`src/rtl/ts_pkg.sv`:
```
// Shared constants and types for the MPEG-2 TS continuity-counter monitor.
package ts_pkg;

    localparam logic [7:0] SYNC_BYTE = 8'h47;
    localparam int unsigned PID_W = 13;
    localparam int unsigned CC_W = 4;
    localparam logic [PID_W-1:0] NULL_PID = 13'h1FFF;

    localparam logic [1:0] AFC_RSVD = 2'b00;
    localparam logic [1:0] AFC_PAYLOAD = 2'b01;
    localparam logic [1:0] AFC_ADAPT_ONLY = 2'b10;
    localparam logic [1:0] AFC_BOTH = 2'b11;

    typedef enum logic [2:0] {
        StIdle,
        StH1,
        StH2,
        StH3,
        StLookup
    } ts_state_e;

endpackage

```
`src/rtl/ts_cc_monitor_array_if.sv`:
```
// Packed per-channel byte-stream bus feeding the CC monitor array.
interface ts_cc_monitor_array_if #(
    parameter int unsigned N_CH = 4
);

    logic [N_CH-1:0]   valid;
    logic [N_CH-1:0]   sync;
    logic [8*N_CH-1:0] data;

    modport master (output valid, output sync, output data);
    modport slave (input valid, input sync, input data);

endinterface

```
`src/rtl/ts_cc_channel.sv`:
```
// One channel: TS header parser, per-PID last-CC table, CC checker and
// saturating error counter.
module ts_cc_channel
    import ts_pkg::*;
#(
    parameter int unsigned CNT_W = 8,
    parameter int unsigned N_PID = 8
) (
    input  logic             clk,
    input  logic             reset,
    input  logic             valid,
    input  logic             sync,
    input  logic [7:0]       data,
    input  logic             en_reset_counter,
    output logic [CNT_W-1:0] error_count,
    output logic             error_pulse,
    output logic             table_full
);

    localparam int unsigned IdxW = $clog2(N_PID);

    ts_state_e        state_q, state_d;
    logic             tei_q, tei_d;
    logic [PID_W-1:0] pid_q, pid_d;
    logic [1:0]       afc_q, afc_d;
    logic [CC_W-1:0]  cc_q, cc_d;

    logic [N_PID-1:0] slot_valid_q;
    logic [N_PID-1:0] slot_dup_q;
    logic [PID_W-1:0] slot_pid_q [N_PID];
    logic [CC_W-1:0]  slot_cc_q [N_PID];

    logic [CNT_W-1:0] cnt_q;
    logic             pulse_q;
    logic             full_q;

    logic             start;
    logic             unused_hdr_bits;

    // PUSI/priority and scrambling bits are carried but not interpreted
    assign unused_hdr_bits = ^data[6:5];
    assign start = valid && sync && (data == SYNC_BYTE);

    always_comb begin
        state_d = state_q;
        tei_d   = tei_q;
        pid_d   = pid_q;
        afc_d   = afc_q;
        cc_d    = cc_q;
        unique case (state_q)
            StIdle: begin
                if (start) state_d = StH1;
            end
            StH1: begin
                if (start) begin
                    state_d = StH1;
                end else if (valid) begin
                    tei_d        = data[7];
                    pid_d[12:8]  = data[4:0];
                    state_d      = StH2;
                end
            end
            StH2: begin
                if (start) begin
                    state_d = StH1;
                end else if (valid) begin
                    pid_d[7:0] = data;
                    state_d    = StH3;
                end
            end
            StH3: begin
                if (start) begin
                    state_d = StH1;
                end else if (valid) begin
                    afc_d   = data[5:4];
                    cc_d    = data[3:0];
                    state_d = StLookup;
                end
            end
            StLookup: begin
                // A new sync byte arriving while the lookup runs is not lost
                state_d = start ? StH1 : StIdle;
            end
            default: state_d = StIdle;
        endcase
    end

    logic [N_PID-1:0] hit_vec;
    logic             hit;
    logic [IdxW-1:0]  hit_idx;
    logic             free_found;
    logic [IdxW-1:0]  free_idx;

    always_comb begin
        hit        = 1'b0;
        hit_idx    = '0;
        free_found = 1'b0;
        free_idx   = '0;
        for (int i = 0; i < N_PID; i++) begin
            hit_vec[i] = slot_valid_q[i] && (slot_pid_q[i] == pid_q);
            if (hit_vec[i]) begin
                hit     = 1'b1;
                hit_idx = IdxW'(i);
            end
        end
        // Descending scan so the lowest free index wins
        for (int i = N_PID - 1; i >= 0; i--) begin
            if (!slot_valid_q[i]) begin
                free_found = 1'b1;
                free_idx   = IdxW'(i);
            end
        end
    end

    logic            lookup, skip;
    logic [CC_W-1:0] last_cc, next_cc;
    logic            last_dup;
    logic            cc_err, do_store, set_dup, do_alloc, drop;

    assign lookup   = (state_q == StLookup);
    assign skip     = tei_q || (pid_q == NULL_PID) || (afc_q == AFC_RSVD);
    assign last_cc  = slot_cc_q[hit_idx];
    assign last_dup = slot_dup_q[hit_idx];
    assign next_cc  = last_cc + CC_W'(1);

    always_comb begin
        cc_err   = 1'b0;
        do_store = 1'b0;
        set_dup  = 1'b0;
        do_alloc = 1'b0;
        drop     = 1'b0;
        if (lookup && !skip) begin
            if (hit) begin
                if (afc_q == AFC_ADAPT_ONLY) begin
                    cc_err = (cc_q != last_cc);
                end else if (cc_q == next_cc) begin
                    do_store = 1'b1;
                end else if ((cc_q == last_cc) && !last_dup) begin
                    set_dup = 1'b1;
                end else begin
                    cc_err   = 1'b1;
                    do_store = 1'b1;
                end
            end else if (free_found) begin
                do_alloc = 1'b1;
            end else begin
                drop = 1'b1;
            end
        end
    end

    always_ff @(posedge clk) begin
        if (reset) begin
            state_q      <= StIdle;
            tei_q        <= 1'b0;
            pid_q        <= '0;
            afc_q        <= '0;
            cc_q         <= '0;
            slot_valid_q <= '0;
            slot_dup_q   <= '0;
            slot_pid_q   <= '{default: '0};
            slot_cc_q    <= '{default: '0};
            cnt_q        <= '0;
            pulse_q      <= 1'b0;
            full_q       <= 1'b0;
        end else begin
            state_q <= state_d;
            tei_q   <= tei_d;
            pid_q   <= pid_d;
            afc_q   <= afc_d;
            cc_q    <= cc_d;
            if (do_store) begin
                slot_cc_q[hit_idx]  <= cc_q;
                slot_dup_q[hit_idx] <= 1'b0;
            end
            if (set_dup) slot_dup_q[hit_idx] <= 1'b1;
            if (do_alloc) begin
                slot_valid_q[free_idx] <= 1'b1;
                slot_pid_q[free_idx]   <= pid_q;
                slot_cc_q[free_idx]    <= cc_q;
                slot_dup_q[free_idx]   <= 1'b0;
            end
            pulse_q <= cc_err;
            if (en_reset_counter) begin
                cnt_q <= '0;
            end else if (cc_err && (cnt_q != {CNT_W{1'b1}})) begin
                cnt_q <= cnt_q + CNT_W'(1);
            end
            if (en_reset_counter) begin
                full_q <= 1'b0;
            end else if (drop) begin
                full_q <= 1'b1;
            end
        end
    end

    assign error_count = cnt_q;
    assign error_pulse = pulse_q;
    assign table_full  = full_q;

endmodule

```
`src/rtl/ts_cc_monitor_array.sv`:
```
// Multi-channel TS continuity-counter monitor: one independent checker per
// input byte lane.
module ts_cc_monitor_array
    import ts_pkg::*;
#(
    parameter int unsigned N_CH  = 4,
    parameter int unsigned CNT_W = 8,
    parameter int unsigned N_PID = 8
) (
    input  logic                    clk,
    input  logic                    reset,
    ts_cc_monitor_array_if.slave    bus,
    input  logic                    en_reset_counter,
    output logic [N_CH*CNT_W-1:0]   error_count,
    output logic [N_CH-1:0]         error_pulse,
    output logic [N_CH-1:0]         table_full
);

    for (genvar gi = 0; gi < N_CH; gi++) begin : g_ch
        ts_cc_channel #(
            .CNT_W (CNT_W),
            .N_PID (N_PID)
        ) u_ch (
            .clk              (clk),
            .reset            (reset),
            .valid            (bus.valid[gi]),
            .sync             (bus.sync[gi]),
            .data             (bus.data[gi*8 +: 8]),
            .en_reset_counter (en_reset_counter),
            .error_count      (error_count[gi*CNT_W +: CNT_W]),
            .error_pulse      (error_pulse[gi]),
            .table_full       (table_full[gi])
        );
    end

endmodule

```
`src/flat_wrapper.sv`:
```
// flat-port wrapper written by rule: the top's interface ports become plain ports
module ts_cc_monitor_array_flat import ts_pkg::*;
#(
    parameter int unsigned N_CH  = 4,
    parameter int unsigned CNT_W = 8,
    parameter int unsigned N_PID = 8
)
  (clk, reset, en_reset_counter, error_count, error_pulse, table_full, bus_valid, bus_sync, bus_data);
  ts_cc_monitor_array_if #(.N_CH(N_CH)) bus_i ();
  input  logic clk;
  input  logic reset;
  input  logic en_reset_counter;
  output logic [N_CH*CNT_W-1:0] error_count;
  output logic [N_CH-1:0] error_pulse;
  output logic [N_CH-1:0] table_full;
  input wire logic [$bits(bus_i.valid)-1:0] bus_valid;
  input wire logic [$bits(bus_i.sync)-1:0] bus_sync;
  input wire logic [$bits(bus_i.data)-1:0] bus_data;
  assign bus_i.valid = bus_valid;
  assign bus_i.sync = bus_sync;
  assign bus_i.data = bus_data;
  ts_cc_monitor_array #(.N_CH(N_CH), .CNT_W(CNT_W), .N_PID(N_PID)) u_core (.clk(clk), .reset(reset), .bus(bus_i), .en_reset_counter(en_reset_counter), .error_count(error_count), .error_pulse(error_pulse), .table_full(table_full));
endmodule
```
`config.mk`:
```
export PLATFORM = ihp-sg13g2
export DESIGN_NAME = ts_cc_monitor_array_flat
export DESIGN_NICKNAME = d
export VERILOG_FILES = /design/src/rtl/ts_pkg.sv /design/src/rtl/ts_cc_monitor_array_if.sv /design/src/rtl/ts_cc_channel.sv /design/src/rtl/ts_cc_monitor_array.sv /design/src/flat_wrapper.sv
export SDC_FILE = /design/constraint.sdc
export NUM_CORES = 2
export LEC_CHECK = 0
export ABC_AREA = 1
export BUFFER_PORTS_ARGS = -buffer_cell sg13g2_buf_2
export CORE_MARGIN = 24
export CORE_UTILIZATION = 52
export CTS_BUF_LIST = sg13g2_buf_16
export DETAILED_ROUTE_END_ITERATION = 10
export GPL_ROUTABILITY_DRIVEN = 0
export PLACE_DENSITY_LB_ADDON = 0.05
export SYNTH_ARGS = -nofsm -noshare
export SYNTH_HDL_FRONTEND = slang
export SYNTH_HIERARCHICAL = 1
export SYNTH_SLANG_ARGS = --single-unit
```
`constraint.sdc`:
```
create_clock -name clk -period 7.65 [get_ports clk]
set_clock_uncertainty 0.2 [all_clocks]
set_input_delay 1.53 -clock clk [delete_from_list [all_inputs] [get_ports clk]]
set_output_delay 1.53 -clock clk [all_outputs]
set_load 0.01 [all_outputs]
```
==> results.md <==
* # resized after CTS at 0
* Cells after Synth at 6775
* Final Power at 8.72 mW
* Number of CTS-inserted buffers at 110
* Total gr overflow at 0
* Worst hold slack at 0.0909 ns
* WL final at 208000 um
* Arr. time, crit path at 3.92 ns
* Kind of critical path: reg2reg
* Antenna fix cells at 0
* Final WS setup at 3.75 ns
* Clock transition at path regs at 0.03 ns
* GR peak layer: Metal2
* Crit path capture type: register
* H-tree depth at 4
* Least-Margin Pin Slew at 0.822 ns
* Tap cell count at 0
* CP max FO at 8
* Initial antenna violation count at 0
* Insertion delay to the later sink of the worst-skew pair at 0.36 ns
* Final HPWL DP at 164000 um
* First-pass GRT wire length at 316000 um
* Leakage power at 4920 nW
* Synth Flop Type: dfrbpq_1
* Metal4 Track Usage GR at 0.00491
* Max-slew violations at 0
* Metal2 Use GR at 0.283
* Die Y at 464 um
* TritonRoute pass-1 iters at 5
* Clk sink count at 740
* Post-CTS setup buffer count at 0
* Final hold vios at 0
* Row cnt at 109
* Worst min path class: reg2reg
* Origin of the critical flop-to-flop path: u_core/g_ch[2].u_ch/pid_q[9]
* Finished Cell Area at 99100 sq um
* Die Area at 215000 sq um
* Metal3 Resource Use GR at 0.208
* Post-DRT Antenna Nets at 0
* Violations in the final reports: max-fanout violations
* # setup viols final at 0
* Post-synthesis sequential area ratio at 0.403
* TritonCTS clock tree: done
* Input/output buffers at 82
* Max-fanout violation count at 1
* Area of placed instances at 93900 sq um
* Post-synth cell types at 41
* DIE WIDTH at 464 um
* TNS Setup at 0 ns
* Area Growth Syn to Fin at 10.2%
* Max-cap violations at 0
* DP Worst Slack at 3.82 ns
* Worst R2R Setup Slack at 3.75 ns
* Initial Util at 0.525
* #FFs+latches synth at 740
* Mean routed wirelength per cell at 26.7 um
* Yosys warns at 8
* Reg2reg path depth at 25
* PD cells at 88.0 nW/um^2
* Largest net degree at the start of global routing at 17
* Via count at 47834
* GRT Overall Usage at 0.122
* First DRT Iteration DRCs at 3343
* Bufs on Longest Clock Path at 3
* Unrepaired setup endpoints after global routing: false
* Fin crit period at 3.90 ns
* Nets at 7811
* DR vias/cell at 6.16
* Crit path launch: u_core/g_ch[2].u_ch/pid_q[9]
* Residual DRC count at 0
* Mapped Avg Cell Area at 13.3 sq um
* Synth Cell Area at 89900 sq um
* Vias in the first global route at 46022
* Fmax at 256 MHz
* CTS hold repair buffers at 0
* Worst vdd ir at 0.00405 V
* IO Count at 83
* CORE AREA at 171000 sq um
* Slew margin rel. at 0.672
* Hold Path Cell Cnt at 2
* Startpoint types: register
* Hold wc startpoint: u_core/g_ch[0].u_ch/slot_cc_q[24]
* Critical Path RT at 7.67 ns
* CTS Root Cell: buf_16
* Status: finished, violations left
* Fin crit share at 0.510
* Share of layout cells above drive strength 1 at 0.0753
-- area by class of cell --
class | count | area (sq um)
clock buffers | 113 | 5130
clock inverters | 1 | 10.9
fillers | 9864 | 72200
inverters | 739 | 4430
multi-input cells | 4900 | 43800
flip-flops and latches | 740 | 36300
tie cells | 740 | 5370
repair buffers | 537 | 4050
-- routing by layer --
metal | part of all wire | wire length, um
Metal2 | 0.48 | 99400
Metal3 | 0.47 | 96600
Metal4 | 0.054 | 11300
Metal5 | 0.0020 | 410
-- report_power, final --
group          switching [mW]  internal (mW)
Combinational           0.112         0.0255
Clock                    1.19           2.14
Sequential           0.000397           5.24
-- per-stage QoR --
stage          std cells  utilization
3_5_place_dp        7656        0.549
5_1_grt             7770        0.579
6_report            7770        0.579
2_1_floorplan       7511            -
3_3_place_gp        7656        0.549
4_1_cts             7770        0.579
-- registers in the layout (all words and copies together), names as in the netlist --
register                       flops
u_core/g_ch.u_ch/pid_q            52
u_core/g_ch.u_ch/error_count      32
u_core/g_ch.u_ch/afc_q             8
u_core/g_ch.u_ch/cc_q             16
u_core/g_ch.u_ch/state_q          12
u_core/g_ch.u_ch/slot_valid_q     32
u_core/g_ch.u_ch/slot_pid_q      416
u_core/g_ch.u_ch/slot_dup_q       32
u_core/g_ch.u_ch/tei_q             4
u_core/g_ch.u_ch/slot_cc_q       128
u_core/g_ch.u_ch/table_full        4
u_core/g_ch.u_ch/error_pulse       4
-- layout by cell type (no fill, tap or decap), drive strengths merged, types with 18 or more instances in the layout --
| cell | netlist | final |
|---|---|---|
| nor4 | 88 | 88 |
| nand3b | 18 | 18 |
| o21ai | 729 | 729 |
| tiehi | 4 | 740 |
| nor2 | 913 | 913 |
| nand3 | 292 | 292 |
| nor3 | 194 | 194 |
| buf | 390 | 650 |
| inv | 739 | 740 |
| nor2b | 141 | 141 |
| nand2 | 1156 | 1156 |
| nand2b | 80 | 80 |
| and2 | 35 | 35 |
| dfrbpq | 740 | 740 |
| nand4 | 150 | 150 |
| a221oi | 18 | 18 |
| a21oi | 818 | 818 |
| xor2 | 71 | 71 |
| a22oi | 37 | 37 |
| xnor2 | 113 | 113 |
-- Yosys cell counts (35+ instances only) --
cell      instances  share of area
nand2_2         136          0.016
o21ai_1         729          0.074
nor2_1          816          0.066
nand2b_1         78         0.0079
a22oi_1          37         0.0045
inv_1           666          0.040
and2_1           35         0.0035
nor2b_1         114          0.012
nand3_1         292          0.029
nand4_1         150          0.018
xor2_1           71          0.011
dfrbpq_1        740           0.40
nor4_1           88          0.011
buf_8            78          0.020
nor3_1          149          0.015
nand2_1        1020          0.082
nor2_2           97          0.012
a21oi_1         809          0.082
buf_1           211          0.017
buf_4            58         0.0094
xnor2_1         113          0.018
nor3_2           45         0.0082
-- kinds of logic (layout without fill, tap and decap cells) --
group	count (synthesis)	in the layout	synth area share
AOI/OAI and AO/OA	1613	1613	0.166
xor gates and xnor gates	184	184	0.0297
buffers and inverters	1131	1390	0.109
DFF	740	740	0.403
other	4	740	0.000323
and+or+nand+nor	3103	3103	0.292
-- worst max-delay path: stages (launching register included) --
cell and delay [ns]:
dfrbpq_1 0.21, buf_1 0.21, buf_1 0.24, inv_8 0.08
buf_1 0.27, nand2_2 0.16, inv_2 0.05, nor2_1 0.03
nand3_1 0.04, nor2_1 0.07, nand2_2 0.09, nand2_2 0.13
nor3_2 0.28, nand3_1 0.27, nor2b_2 0.09, nor2_2 0.05
nand3_1 0.07, nand2_2 0.07, nand2_2 0.05, nor2b_2 0.12
nand3_1 0.32, buf_1 0.20, a21o_1 0.14, buf_1 0.14
o21ai_1 0.12, a21oi_1 0.05
-- worst paths after layout --
| check | to |
|---|---|
| max | u_core/g_ch[2].u_ch/slot_cc_q[8] |
| min | u_core/g_ch[0].u_ch/slot_cc_q[24] |
| min reg2reg | u_core/g_ch[0].u_ch/slot_cc_q[24] |
| max reg2reg | u_core/g_ch[2].u_ch/slot_cc_q[8] |
Note: power is estimated with default switching activity, not from simulation.
